[src/rtl/led_matrix_scan_ctrl_if.sv]
// User-side port bundle of the LED matrix scan controller: frame-store writes,
// swap handshake and the row/column pins.
interface led_matrix_scan_ctrl_if;
  logic       enable;
  logic       wr_en;
  logic [2:0] wr_row;
  logic [7:0] wr_data;
  logic       swap_req;
  logic       swap_ack;
  logic       frame_tick;
  logic [7:0] LEDrow;
  logic [7:0] LEDcol;

  modport master (
    output enable, wr_en, wr_row, wr_data, swap_req,
    input  swap_ack, frame_tick, LEDrow, LEDcol
  );

  modport slave (
    input  enable, wr_en, wr_row, wr_data, swap_req,
    output swap_ack, frame_tick, LEDrow, LEDcol
  );
endinterface

[src/rtl/led_matrix_scan_ctrl.sv]
// Row-scan scheduler for an 8x8 LED matrix with a double-buffered frame store;
// shadow is committed to active only at a frame boundary or while idle.
module led_matrix_scan_ctrl #(
  parameter int NUM_ROWS     = 8,
  parameter int DWELL_CYCLES = 100000,
  parameter int BLANK_CYCLES = 1000
) (
  input  logic                    clk,
  input  logic                    rst,
  led_matrix_scan_ctrl_if.slave   bus
);
  localparam int CMAX = (DWELL_CYCLES > BLANK_CYCLES) ? DWELL_CYCLES : BLANK_CYCLES;
  localparam int CW   = $clog2(CMAX + 1);
  localparam logic [CW-1:0] DWELL_LAST = CW'(DWELL_CYCLES - 1);
  localparam logic [CW-1:0] BLANK_LAST = CW'((BLANK_CYCLES > 0) ? BLANK_CYCLES - 1 : 0);
  localparam logic [2:0]    LAST_ROW   = 3'(NUM_ROWS - 1);

  typedef enum logic [1:0] {S_IDLE, S_BLANK, S_DRIVE} state_t;

  state_t          r_state, w_state_nxt;
  logic [2:0]      r_row, w_row_nxt;
  logic [CW-1:0]   r_cnt, w_cnt_nxt;
  logic [7:0][7:0] r_shadow, r_active;
  logic            r_pend;
  logic            r_tick, r_ack;
  logic [7:0]      r_ledrow, r_ledcol;
  logic            w_tick, w_commit, w_wr_ok;
  logic [7:0]      w_ledrow_nxt, w_ledcol_nxt;

  always_ff @(posedge clk) begin
    if (rst) begin
      r_state <= S_IDLE;
      r_row   <= '0;
      r_cnt   <= '0;
    end else begin
      r_state <= w_state_nxt;
      r_row   <= w_row_nxt;
      r_cnt   <= w_cnt_nxt;
    end
  end

  always_comb begin
    w_state_nxt = r_state;
    w_row_nxt   = r_row;
    w_cnt_nxt   = r_cnt + 1'b1;
    w_tick      = 1'b0;
    if (!bus.enable) begin
      w_state_nxt = S_IDLE;
      w_row_nxt   = '0;
      w_cnt_nxt   = '0;
    end else begin
      case (r_state)
        S_IDLE: begin
          w_state_nxt = (BLANK_CYCLES == 0) ? S_DRIVE : S_BLANK;
          w_row_nxt   = '0;
          w_cnt_nxt   = '0;
        end
        S_BLANK: if (r_cnt == BLANK_LAST) begin
          w_state_nxt = S_DRIVE;
          w_cnt_nxt   = '0;
        end
        S_DRIVE: if (r_cnt == DWELL_LAST) begin
          w_state_nxt = (BLANK_CYCLES == 0) ? S_DRIVE : S_BLANK;
          w_cnt_nxt   = '0;
          if (r_row == LAST_ROW) begin
            w_row_nxt = '0;
            w_tick    = 1'b1;
          end else begin
            w_row_nxt = r_row + 3'd1;
          end
        end
        default: begin
          w_state_nxt = S_IDLE;
          w_row_nxt   = '0;
          w_cnt_nxt   = '0;
        end
      endcase
    end

    // Commit at frame end, or on any cycle spent idle; shadow is sampled pre-write.
    w_commit = r_pend && (w_tick || (r_state == S_IDLE));

    w_ledrow_nxt = 8'hFF;
    w_ledcol_nxt = 8'h00;
    if (w_state_nxt == S_DRIVE) begin
      w_ledrow_nxt = ~(8'h01 << w_row_nxt);
      w_ledcol_nxt = w_commit ? r_shadow[w_row_nxt] : r_active[w_row_nxt];
    end
  end

  assign w_wr_ok = bus.wr_en && (32'(bus.wr_row) < NUM_ROWS);

  always_ff @(posedge clk) begin
    if (rst) begin
      r_shadow <= '0;
      r_active <= '0;
      r_pend   <= 1'b0;
      r_tick   <= 1'b0;
      r_ack    <= 1'b0;
      r_ledrow <= 8'hFF;
      r_ledcol <= 8'h00;
    end else begin
      if (w_wr_ok) r_shadow[bus.wr_row] <= bus.wr_data;
      if (w_commit) r_active <= r_shadow;
      r_pend   <= bus.swap_req | (r_pend & ~w_commit);
      r_tick   <= w_tick;
      r_ack    <= w_commit;
      r_ledrow <= w_ledrow_nxt;
      r_ledcol <= w_ledcol_nxt;
    end
  end

  assign bus.LEDrow     = r_ledrow;
  assign bus.LEDcol     = r_ledcol;
  assign bus.frame_tick = r_tick;
  assign bus.swap_ack   = r_ack;
endmodule

[src/flat_wrapper.sv]
// flat-port wrapper written by rule: the top's interface ports become plain ports
module led_matrix_scan_ctrl_flat 
#(
  parameter int NUM_ROWS     = 8,
  parameter int DWELL_CYCLES = 100000,
  parameter int BLANK_CYCLES = 1000
)
  (clk, rst, bus_enable, bus_wr_en, bus_wr_row, bus_wr_data, bus_swap_req, bus_swap_ack, bus_frame_tick, bus_LEDrow, bus_LEDcol);
  led_matrix_scan_ctrl_if bus_i ();
  input  logic clk;
  input  logic rst;
  input wire logic [$bits(bus_i.enable)-1:0] bus_enable;
  input wire logic [$bits(bus_i.wr_en)-1:0] bus_wr_en;
  input wire logic [$bits(bus_i.wr_row)-1:0] bus_wr_row;
  input wire logic [$bits(bus_i.wr_data)-1:0] bus_wr_data;
  input wire logic [$bits(bus_i.swap_req)-1:0] bus_swap_req;
  output wire logic [$bits(bus_i.swap_ack)-1:0] bus_swap_ack;
  output wire logic [$bits(bus_i.frame_tick)-1:0] bus_frame_tick;
  output wire logic [$bits(bus_i.LEDrow)-1:0] bus_LEDrow;
  output wire logic [$bits(bus_i.LEDcol)-1:0] bus_LEDcol;
  assign bus_i.enable = bus_enable;
  assign bus_i.wr_en = bus_wr_en;
  assign bus_i.wr_row = bus_wr_row;
  assign bus_i.wr_data = bus_wr_data;
  assign bus_i.swap_req = bus_swap_req;
  assign bus_swap_ack = bus_i.swap_ack;
  assign bus_frame_tick = bus_i.frame_tick;
  assign bus_LEDrow = bus_i.LEDrow;
  assign bus_LEDcol = bus_i.LEDcol;
  led_matrix_scan_ctrl #(.NUM_ROWS(NUM_ROWS), .DWELL_CYCLES(DWELL_CYCLES), .BLANK_CYCLES(BLANK_CYCLES)) u_core (.clk(clk), .rst(rst), .bus(bus_i));
endmodule
[config.mk]
export PLATFORM = asap7
export DESIGN_NAME = led_matrix_scan_ctrl_flat
export DESIGN_NICKNAME = d
export VERILOG_FILES = /design/src/rtl/led_matrix_scan_ctrl_if.sv /design/src/rtl/led_matrix_scan_ctrl.sv /design/src/flat_wrapper.sv
export SDC_FILE = /design/constraint.sdc
export NUM_CORES = 1
export LEC_CHECK = 0
export BUFFER_PORTS_ARGS = -buffer_cell BUFx2_ASAP7_75t_R
export CORE_MARGIN = 1
export CORE_UTILIZATION = 61
export CORNER = BC
export DETAILED_ROUTE_END_ITERATION = 10
export PLACE_DENSITY = 0.92
export SYNTH_ARGS = -nofsm -noshare
export SYNTH_HDL_FRONTEND = slang
export SYNTH_SLANG_ARGS = --single-unit
[constraint.sdc]
# times in ps, capacitances in fF
create_clock -name clk -period 360 [get_ports clk]
set_clock_uncertainty 15 [all_clocks]
set_input_delay 36 -clock clk [delete_from_list [all_inputs] [get_ports clk]]
set_output_delay 36 -clock clk [all_outputs]
set_load 10 [all_outputs]
[asap7_excerpts/config.mk]
# From asap7/config.mk (excerpt)
# A value set with ?= is a default, which the design's own settings replace.
export DONT_USE_CELLS          = *x1p*_ASAP7* *xp*_ASAP7*
export DONT_USE_CELLS          += SDF* ICG*
export PLACE_DENSITY ?= 0.60
export MIN_ROUTING_LAYER       ?= M2
export MIN_CLK_ROUTING_LAYER   ?= M4
export MAX_ROUTING_LAYER       ?= M7
[asap7_excerpts/tech.lef]
# From asap7/lef/asap7_tech_1x_201209.lef (excerpt)
LAYER M1
  TYPE ROUTING ;
  DIRECTION VERTICAL ;
  PITCH 0.036 ;
  WIDTH 0.018 ;
END M1
LAYER M2
  TYPE ROUTING ;
  DIRECTION HORIZONTAL ;
  WIDTH 0.018 ;
  PITCH 0.045 0.036 ;
END M2
LAYER M3
  TYPE ROUTING ;
  DIRECTION VERTICAL ;
  PITCH 0.036 ;
  WIDTH 0.018 ;
END M3
LAYER M4
  TYPE ROUTING ;
  DIRECTION HORIZONTAL ;
  PITCH 0.048 ;
  WIDTH 0.024 ;
END M4
LAYER M5
  TYPE ROUTING ;
  DIRECTION VERTICAL ;
  PITCH 0.048 ;
  WIDTH 0.024 ;
END M5
LAYER M6
  TYPE ROUTING ;
  DIRECTION HORIZONTAL ;
  PITCH 0.064 ;
  WIDTH 0.032 ;
END M6
LAYER M7
  TYPE ROUTING ;
  DIRECTION VERTICAL ;
  PITCH 0.064 ;
  WIDTH 0.032 ;
  TYPE ROUTING ;
  DIRECTION VERTICAL ;
END M7
# From asap7/lef/asap7sc7p5t_28_R_1x_220121a.lef (excerpt)
SITE asap7sc7p5t
  CLASS CORE ;
  SIZE 0.054 BY 0.270 ;
END asap7sc7p5t
[asap7_excerpts/setRC.tcl]
# From asap7/setRC.tcl (excerpt)
# Resistance in kohm and capacitance in fF, per um of wire. Final timing uses extracted values instead.
set_layer_rc -layer M2 -resistance 4.62311E-02 -capacitance 1.84542E-01
set_layer_rc -layer M3 -resistance 3.63251E-02 -capacitance 1.53955E-01
set_layer_rc -layer M4 -resistance 2.03083E-02 -capacitance 1.89434E-01
set_layer_rc -layer M5 -resistance 1.93005E-02 -capacitance 1.71593E-01
set_layer_rc -layer M6 -resistance 1.18619E-02 -capacitance 1.76146E-01
set_layer_rc -layer M7 -resistance 1.25311E-02 -capacitance 1.47030E-01
set_wire_rc -signal -resistance 3.23151E-02 -capacitance 1.73323E-01
set_wire_rc -clock -resistance 5.13971E-02 -capacitance 1.44549E-01
[asap7_excerpts/cells.lib]
/* An excerpt, not the whole library; the values are those that the flow read. It holds, for a
   selection of cell families, the type with the most instances after synthesis. Some cells of the
   worst setup path after layout are included. Delay tables are given for some arcs of that path,
   cut to the rows and columns near its slews and loads. Of an arc's conditions, only those that set
   its delay on the path are kept. Further tables are examples, with their first few index points
   only. Units and nominal conditions, the same in each file, are given once. Everything else is
   left out. */
/* asap7/lib/NLDM/asap7sc7p5t_AO_RVT_FF_nldm_211120.lib.gz */
library (asap7sc7p5t_AO_RVT_FF_nldm_211120) {
  delay_model : table_lookup;
  capacitive_load_unit (1,ff);
  leakage_power_unit : "1pW";
  time_unit : "1ps";
  voltage_unit : "1V";
  nom_temperature : 0;
  nom_voltage : 0.77;
  operating_conditions (PVT_0P77V_0C) {
    process : 1;
    temperature : 0;
    voltage : 0.77;
  }
  lu_table_template (delay_template_7x7_x1) {
    variable_1 : input_net_transition;
    variable_2 : total_output_net_capacitance;
  }
  cell (AOI211x1_ASAP7_75t_R) {
    area : 0.17496;
    pin (Y) {
      direction : output;
      function : "(!A1 * !B * !C) + (!A2 * !B * !C)";
      timing () {
        related_pin : "B";
        timing_sense : negative_unate;
        timing_type : combinational;
        when : "(!A1 * A2 * !C)";
        cell_fall (delay_template_7x7_x1) {
          index_1 ("10, 20");
          index_2 ("0.72, 1.44");
          values ( \
            "8.09396, 9.86091", \
            "10.3934, 12.6352" \
          );
        }
      }
    }
    pin (A1) {
      direction : input;
      capacitance : 0.91577;
      rise_capacitance : 0.9071;
      fall_capacitance : 0.91577;
    }
    pin (A2) {
      direction : input;
      capacitance : 0.997;
      rise_capacitance : 0.981187;
      fall_capacitance : 0.997;
    }
    pin (B) {
      direction : input;
      capacitance : 0.975073;
      rise_capacitance : 0.958762;
      fall_capacitance : 0.975073;
    }
    pin (C) {
      direction : input;
      capacitance : 1.05968;
      rise_capacitance : 1.05968;
      fall_capacitance : 1.05803;
    }
  }
}
/* asap7/lib/NLDM/asap7sc7p5t_INVBUF_RVT_FF_nldm_220122.lib.gz */
library (asap7sc7p5t_INVBUF_RVT_FF_nldm_211120) {
  lu_table_template (delay_template_7x7_x1) {
    variable_1 : input_net_transition;
    variable_2 : total_output_net_capacitance;
  }
  cell (BUFx3_ASAP7_75t_R) {
    area : 0.08748;
    pin (Y) {
      direction : output;
      function : "A";
      timing () {
        related_pin : "A";
        timing_sense : positive_unate;
        timing_type : combinational;
        cell_rise (delay_template_7x7_x1) {
          index_1 ("40, 80");
          index_2 ("11.52, 23.04");
          values ( \
            "29.4169, 39.6587", \
            "34.2457, 44.549" \
          );
        }
      }
    }
    pin (A) {
      direction : input;
      capacitance : 0.693513;
      rise_capacitance : 0.693366;
      fall_capacitance : 0.693513;
    }
  }
  cell (INVx1_ASAP7_75t_R) {
    area : 0.04374;
    leakage_power () {
      value : 32.6162;
    }
    pin (Y) {
      direction : output;
      function : "!A";
    }
    pin (A) {
      direction : input;
      capacitance : 0.683716;
      rise_capacitance : 0.683678;
      fall_capacitance : 0.683716;
    }
  }
}
/* asap7/lib/NLDM/asap7sc7p5t_OA_RVT_FF_nldm_211120.lib.gz */
library (asap7sc7p5t_OA_RVT_FF_nldm_211120) {
  lu_table_template (delay_template_7x7_x1) {
    variable_1 : input_net_transition;
    variable_2 : total_output_net_capacitance;
  }
  power_lut_template (power_template_7x7_x1) {
    variable_1 : input_transition_time;
    variable_2 : total_output_net_capacitance;
  }
  cell (OA211x2_ASAP7_75t_R) {
    area : 0.11664;
    leakage_power () {
      value : 109.87;
    }
    pin (Y) {
      direction : output;
      function : "(A1 * B * C) + (A2 * B * C)";
      internal_power () {
        related_pin : "C";
        when : "(!A1 * A2 * B)";
        rise_power (power_template_7x7_x1) {
          index_1 ("5, 10");
          index_2 ("1.44, 2.88, 5.76");
          values ( \
            "0.241871, 0.248194, 0.257926", \
            "0.239628, 0.245737, 0.255553" \
          );
        }
      }
    }
    pin (A1) {
      direction : input;
      capacitance : 0.541166;
      rise_capacitance : 0.536639;
      fall_capacitance : 0.541166;
    }
    pin (A2) {
      direction : input;
      capacitance : 0.570419;
      rise_capacitance : 0.570067;
      fall_capacitance : 0.570419;
    }
    pin (B) {
      direction : input;
      capacitance : 0.437017;
      rise_capacitance : 0.437017;
      fall_capacitance : 0.430291;
    }
    pin (C) {
      direction : input;
      capacitance : 0.447261;
      rise_capacitance : 0.447261;
      fall_capacitance : 0.439142;
    }
  }
  cell (OA21x2_ASAP7_75t_R) {
    area : 0.10206;
    pin (Y) {
      direction : output;
      function : "(A1 * B) + (A2 * B)";
      timing () {
        related_pin : "A2";
        timing_sense : positive_unate;
        timing_type : combinational;
        cell_rise (delay_template_7x7_x1) {
          index_1 ("10, 20, 40");
          index_2 ("11.52, 23.04, 46.08");
          values ( \
            "31.4478, 46.7988, 77.2226", \
            "34.1652, 49.5141, 79.9477", \
            "38.1596, 53.4996, 83.9296" \
          );
        }
      }
    }
    pin (A1) {
      direction : input;
      capacitance : 0.618357;
      rise_capacitance : 0.61012;
      fall_capacitance : 0.618357;
    }
    pin (A2) {
      direction : input;
      capacitance : 0.64849;
      rise_capacitance : 0.64849;
      fall_capacitance : 0.648421;
    }
    pin (B) {
      direction : input;
      capacitance : 0.636321;
      rise_capacitance : 0.636321;
      fall_capacitance : 0.629252;
    }
  }
}
/* asap7/lib/NLDM/asap7sc7p5t_SIMPLE_RVT_FF_nldm_211120.lib.gz */
library (asap7sc7p5t_SIMPLE_RVT_FF_nldm_250407) {
  lu_table_template (delay_template_7x7) {
    variable_1 : input_net_transition;
    variable_2 : total_output_net_capacitance;
  }
  cell (AND4x1_ASAP7_75t_R) {
    area : 0.10206;
    pin (Y) {
      direction : output;
      function : "(A * B * C * D)";
      timing () {
        related_pin : "A";
        timing_sense : positive_unate;
        timing_type : combinational;
        cell_rise (delay_template_7x7) {
          index_1 ("20, 40");
          index_2 ("0.72, 1.44");
          values ( \
            "22.7831, 25.654", \
            "26.5672, 29.4923" \
          );
        }
      }
    }
    pin (A) {
      direction : input;
      capacitance : 0.65759;
      rise_capacitance : 0.656388;
      fall_capacitance : 0.65759;
    }
    pin (B) {
      direction : input;
      capacitance : 0.613859;
      rise_capacitance : 0.613859;
      fall_capacitance : 0.603316;
    }
    pin (C) {
      direction : input;
      capacitance : 0.612111;
      rise_capacitance : 0.612111;
      fall_capacitance : 0.600632;
    }
    pin (D) {
      direction : input;
      capacitance : 0.630056;
      rise_capacitance : 0.630056;
      fall_capacitance : 0.617848;
    }
  }
  cell (NAND2x1_ASAP7_75t_R) {
    area : 0.08748;
    cell_leakage_power : 73.0228;
    leakage_power () {
      value : 73.0228;
    }
    pin (Y) {
      direction : output;
      function : "(!A) + (!B)";
    }
    pin (A) {
      direction : input;
      capacitance : 1.07898;
      rise_capacitance : 1.07898;
      fall_capacitance : 1.04531;
    }
    pin (B) {
      direction : input;
      capacitance : 1.08055;
      rise_capacitance : 1.07894;
      fall_capacitance : 1.08055;
    }
  }
  cell (NOR3x1_ASAP7_75t_R) {
    area : 0.16038;
    pin (Y) {
      direction : output;
      function : "(!A * !B * !C)";
      timing () {
        related_pin : "A";
        timing_sense : negative_unate;
        timing_type : combinational;
        cell_rise (delay_template_7x7) {
          index_1 ("40, 80");
          index_2 ("2.88, 5.76, 11.52");
          values ( \
            "20.8781, 30.1026, 45.3081", \
            "26.3959, 38.2301, 56.8136" \
          );
        }
      }
    }
    pin (A) {
      direction : input;
      capacitance : 1.43523;
      rise_capacitance : 1.43523;
      fall_capacitance : 1.43052;
    }
    pin (B) {
      direction : input;
      capacitance : 1.39649;
      rise_capacitance : 1.34722;
      fall_capacitance : 1.39649;
    }
    pin (C) {
      direction : input;
      capacitance : 1.3572;
      rise_capacitance : 1.30257;
      fall_capacitance : 1.3572;
    }
  }
  cell (OR5x1_ASAP7_75t_R) {
    area : 0.11664;
    pin (Y) {
      direction : output;
      function : "(A) + (B) + (C) + (D) + (E)";
      timing () {
        related_pin : "A";
        timing_sense : positive_unate;
        timing_type : combinational;
        cell_fall (delay_template_7x7) {
          index_1 ("20, 40");
          index_2 ("5.76, 11.52");
          values ( \
            "45.1517, 59.8698", \
            "50.2192, 64.9971" \
          );
        }
      }
    }
    pin (A) {
      direction : input;
      capacitance : 0.56734;
      rise_capacitance : 0.56734;
      fall_capacitance : 0.565436;
    }
    pin (B) {
      direction : input;
      capacitance : 0.522478;
      rise_capacitance : 0.511084;
      fall_capacitance : 0.522478;
    }
    pin (C) {
      direction : input;
      capacitance : 0.520474;
      rise_capacitance : 0.508527;
      fall_capacitance : 0.520474;
    }
    pin (D) {
      direction : input;
      capacitance : 0.52088;
      rise_capacitance : 0.508005;
      fall_capacitance : 0.52088;
    }
    pin (E) {
      direction : input;
      capacitance : 0.561649;
      rise_capacitance : 0.547954;
      fall_capacitance : 0.561649;
    }
  }
}
/* asap7/lib/NLDM/asap7sc7p5t_SEQ_RVT_FF_nldm_220123.lib */
library (asap7sc7p5t_SEQ_RVT_FF_nldm_220123) {
  lu_table_template (delay_template_7x7) {
    variable_1 : input_net_transition;
    variable_2 : total_output_net_capacitance;
  }
  power_lut_template (passive_power_template_7x1) {
    variable_1 : input_transition_time;
  }
  cell (DFFHQNx1_ASAP7_75t_R) {
    area : 0.2916;
    leakage_power () {
      value : 150.698;
    }
    pin (QN) {
      direction : output;
      function : "IQN";
      timing () {
        related_pin : "CLK";
        timing_sense : non_unate;
        timing_type : rising_edge;
        cell_fall (delay_template_7x7) {
          index_1 ("10, 20");
          index_2 ("1.44, 2.88, 5.76, 11.52");
          values ( \
            "37.3171, 43.095, 51.954, 66.7169", \
            "40.0331, 45.8049, 54.6668, 69.46" \
          );
        }
      }
    }
    pin (CLK) {
      direction : input;
      capacitance : 0.52201;
      rise_capacitance : 0.517449;
      fall_capacitance : 0.52201;
      internal_power () {
        when : "(!D * !QN)";
        fall_power (passive_power_template_7x1) {
          index_1 ("5, 10");
          values ( \
            "0.729938, 0.724046" \
          );
        }
      }
    }
    pin (D) {
      direction : input;
      capacitance : 0.62135;
      rise_capacitance : 0.62135;
      fall_capacitance : 0.619256;
    }
    ff (IQN,IQNN) {
      clocked_on : "CLK";
      next_state : "!D";
    }
  }
}
Cells and area after synthesis, for the excerpt's cell types
- instances and area (cell type ; number ; area (um^2)):
    DFFHQNx1 ; 169 ; 49.280
    NAND2x1 ; 143 ; 12.510
    OA211x2 ; 137 ; 15.980
    INVx1 ; 92 ; 4.024
    OA21x2 ; 15 ; 1.531
    AND4x1 ; 8 ; 0.816
    OR5x1 ; 5 ; 0.583
    AOI211x1 ; 4 ; 0.700
    NOR3x1 ; 3 ; 0.481
    BUFx3 ; 2 ; 0.175
    other types (20) ; 244 ; 23.838
    total ; 822 ; 109.919

Worst setup path after layout, arc by arc
Extracted parasitics: loads include the wires, and delays are computed at the effective capacitance, not at the whole load.
- path kind: reg2reg
- clock arrival at the launching flip-flop: 62.0 ps
- arcs (cell type ; pins ; edge in and out ; wire delay to the input (ps) ; slew at the input (ps) ; fanout ; load capacitance (fF) ; cell delay (ps) ; output arrival (ps)):
    DFFHQNx1 ; CLK->QN ; rise->fall ; 0.0 ; 12.3 ; 6 ; 5.24 ; 50.8 ; 112.8
    OR5x1 ; A->Y ; fall->fall ; 0.3 ; 37.3 ; 11 ; 10.86 ; 61.7 ; 174.7
    NOR3x1 ; A->Y ; fall->rise ; 1.6 ; 65.1 ; 4 ; 3.11 ; 25.0 ; 201.3
    AND5x1 ; D->Y ; rise->rise ; 0.5 ; 36.0 ; 4 ; 4.18 ; 42.0 ; 243.9
    OA21x2 ; A2->Y ; rise->rise ; 0.7 ; 33.2 ; 19 ; 18.43 ; 43.4 ; 288.0
    BUFx3 ; A->Y ; rise->rise ; 0.7 ; 63.5 ; 15 ; 13.30 ; 32.6 ; 321.3
    AND4x1 ; A->Y ; rise->rise ; 2.3 ; 33.1 ; 1 ; 1.25 ; 27.3 ; 351.0
    AOI211x1 ; B->Y ; rise->fall ; 0.2 ; 13.9 ; 1 ; 0.71 ; 9.0 ; 360.1
    BUFx2 ; A->Y ; fall->fall ; 0.1 ; 20.4 ; 1 ; 0.82 ; 17.3 ; 377.4
- arrival: 377.5 ps
- required time: 403.0 ps
- path slack: 25.5 ps

==> flow_metrics.env <==
export IMPL_ant_nets=0
export IMPL_power_density_nw_per_um2=13500
export IMPL_cts_tree="done"
export IMPL_finalHoldViolations=0
export IMPL_final_area_um2=120
export IMPL_cts_sink_count=169
export IMPL_io_pins=34
export IMPL_viasPerCell=7.81
export IMPL_synthDominantAreaCellType="DFFHQNx1"
export IMPL_crit_type="flip-flop to flip-flop"
export IMPL_rows=49
export IMPL_p_leak_uw=0.0767
export IMPL_cp_cell_sequence="OR5x1, NOR3x1, AND5x1, OA21x2, BUFx3, AND4x1, AOI211x1, BUFx2"
export IMPL_firstDrtPassIters=5
export IMPL_ys_top_cells_by_area="DFFHQNx1, OA211x2, NAND2x1"
export IMPL_grt_ovfl_total=0
export IMPL_fmax_ghz=2.99
export IMPL_setup_viol_count_final=0
export IMPL_drive_gt1_frac=0.360
export IMPL_die_w_um=15.4
export IMPL_first_iter_violations=299
export IMPL_regArea_um2=49.3
export IMPL_dieArea_um2=238
export IMPL_grt_pass1_wl_mm=3.26
export IMPL_worstHoldPathType="input pin to flip-flop"
export IMPL_htree_levels=4
export IMPL_place_area_um2=112
export IMPL_yosysSeqAreaShare=0.448
export IMPL_combPwrFrac=0.084
export IMPL_crit_required_ps=403
export IMPL_postCtsSetupRepairBufs=0
export IMPL_cp_start_kind="flip-flop"
export IMPL_ys_ff_latch=169
export IMPL_ys_warn_count=1
export IMPL_critPathMaxFanout=19
export IMPL_rsz0062_at_grt="false"
export IMPL_io_buffers=33
export IMPL_gp_congestion=0.552
export IMPL_switching_share=0.233
export IMPL_p_int_uw=1240
export IMPL_max_stage_delay_ps=62
export IMPL_syn_avg_cell_area_um2=0.134
export IMPL_synth_nets=838
export IMPL_vdd_drop_max_v=0.00408
export IMPL_fin_nets=864
export IMPL_period_needed_ps=334
export IMPL_tns_ps=0
export IMPL_clk_latency_ps=65
export IMPL_vias=7487
export IMPL_multi_input_area_um2=51.7
export IMPL_switchingPower_uw=377
export IMPL_fin_util=0.677
export IMPL_nFillCells=784
export IMPL_worstMarginPinSlew_ps=241
export IMPL_synthesis_area_um2=110
export IMPL_status="finished clean"
export IMPL_seqPwrFrac=0.473
export IMPL_initial_core_util=0.620
export IMPL_numCtsBuffers=17
export IMPL_core_um2=177
export IMPL_cp_end_kind="flip-flop"
export IMPL_antenna_cells=0
export IMPL_relSlewSlack=0.248
export IMPL_cts_root_buf="BUFx4"
export IMPL_clk_path_buf_depth=2
export IMPL_drc=0
export IMPL_dpl_hpwl_mm=1.27
export IMPL_grt_max_degree=131
export IMPL_first_global_vias=6615
export IMPL_yosysTopAreaCellShare=0.448
export IMPL_drv_slew=0
export IMPL_cap_violations=0
export IMPL_drt_total_wl_mm=2.04
export IMPL_synth_cell_type_count=30
export IMPL_areaGrowthSynthToFinish_pct=9.10
export IMPL_gr_usage_all_layers=0.104
export IMPL_die_height_um=15.4
export IMPL_arrival_ps=378
export IMPL_wl_per_cell_um=2.13
export IMPL_cp_slowest_cell="OR5x1"
export IMPL_netlist_instances=822
export IMPL_fin_crit_sh=0.929
export IMPL_p_clk_frac=0.443
export IMPL_clk_pin_slew_ps=15
repair_timing:
item / 4_1_cts / 5_1_grt
hold buffers: 26 / 1
hold endpoints to repair: 68 / 2
resized for setup: 0 / 0
final timing paths:
check | slack [ps] | cells past startpoint | startpoint | to
worst max register to register | 26 | 8 | u_core.r_cnt[0] | u_core.r_active[0]
worst max-delay path | 26 | 8 | u_core.r_cnt[0] | u_core.r_active[0]
worst min register to register | 27 | 1 | u_core.r_active[7] | u_core.r_active[7]
worst min-delay path | 7 | 4 | bus_wr_data[6] | u_core.r_shadow[54]
power by group through the flow:
stage	Combinational, uW	Sequential [uW]	Clock, uW
final	136	765	717
after global routing	141	766	739
after CTS	133	766	718
after detailed placement	126	788	0
after global placement	125	787	0
after floorplan	112	785	0
area by class of cell:
cell class | count | share of cell area
repair buffers | 73 | 0.0484
well taps | 98 | 0.0238
clock inverters | 7 | 0.00827
clock buffers | 25 | 0.0438
multi-input cells | 495 | 0.431
inverters | 92 | 0.0337
flip-flops and latches | 169 | 0.411
per-stage QoR:
step | std cells | setup WS [ps] | total power [uW] | hold WS [ps]
6_report | 959 | 25.5 | 1620 | 7.17
3_3_place_gp | 900 | 46.2 | 912 | 25.1
5_1_grt | 959 | 18.5 | 1650 | 6.20
2_1_floorplan | 822 | 61.8 | 897 | 16.3
3_5_place_dp | 900 | 42.8 | 914 | 25.0
4_1_cts | 958 | 30.5 | 1620 | 1.68
synthesized netlist by cell type, drive strengths merged:
| master | instances |
|---|---|
| AND3 | 20 |
| OA31 | 2 |
| AND4 | 8 |
| OR4 | 13 |
| OAI21 | 6 |
| AND2 | 37 |
| AO21 | 13 |
| AO221 | 28 |
| BUF | 66 |
| AOI211 | 4 |
| NOR2 | 4 |
| AO32 | 1 |
| NOR3 | 3 |
| DFFHQN | 169 |
| OA21 | 15 |
| OR2 | 5 |
| AOI21 | 9 |
| XOR2 | 5 |
| AND5 | 2 |
| AO31 | 1 |
| OA211 | 137 |
| OR3 | 32 |
| NAND2 | 143 |
| AO211 | 1 |
| NAND3 | 1 |
| OR5 | 5 |
| INV | 92 |
registers in the layout (all words and copies together) (netlist names):
signal,flops
u_core.r_active,64
u_core.r_pend,1
u_core.r_cnt,17
u_core.bus.LEDcol,8
u_core.r_shadow,64
u_core.bus.swap_ack,1
u_core.bus.LEDrow,8
u_core.r_state,2
u_core.r_row,3
u_core.bus.frame_tick,1
placed cells by master, fill, tap and decap left out, drive strengths merged:
master / netlist / layout
DFFHQN: 169 / 169
NAND2: 143 / 143
OA211: 137 / 137
INV: 92 / 98
BUF: 66 / 98
AND2: 37 / 37
OR3: 32 / 32
AO221: 28 / 28
AND3: 20 / 20
OA21: 15 / 15
OR4: 13 / 13
AO21: 13 / 13
AOI21: 9 / 9
AND4: 8 / 8
OAI21: 6 / 6
OR5: 5 / 5
XOR2: 5 / 5
OR2: 5 / 5
NOR2: 4 / 4
AOI211: 4 / 4
NOR3: 3 / 3
OA31: 2 / 2
AND5: 2 / 2
NAND3: 1 / 1
AO31: 1 / 1
AO32: 1 / 1
AO211: 1 / 1
CKINVDC: 0 / 1
routing by layer:
layer | global-route usage | vias to the layer above | wire, um | share of wire
M4 | 0.0254 | 30 | 228 | 0.11
M2 | 0.253 | 4006 | 768 | 0.38
M1 | - | 2910 | - | -
M5 | 0.0212 | 0 | 28 | 0.014
M7 | 0 | - | 0 | 0
M6 | 0 | 0 | 0 | 0
M3 | 0.208 | 541 | 1020 | 0.50
worst max-delay path: cells and delay by family, from the launching register on:
family                 cells  cell delay, ps
AND/OR/NAND/NOR            4             156
flip-flops                 1              51
AO/OA/AOI/OAI              2              52
buffers and inverters      2              50
cell families after synthesis:
| kind of cell | Yosys count | synth area share |
|---|---|---|
| AO/OA/AOI/OAI | 217 | 0.238 |
| XOR/XNOR | 5 | 0.00730 |
| buffers and inverters | 158 | 0.0813 |
| flip-flops | 169 | 0.448 |
| AND/OR/NAND/NOR | 273 | 0.225 |
Note: power is estimated with default switching activity, not from simulation.
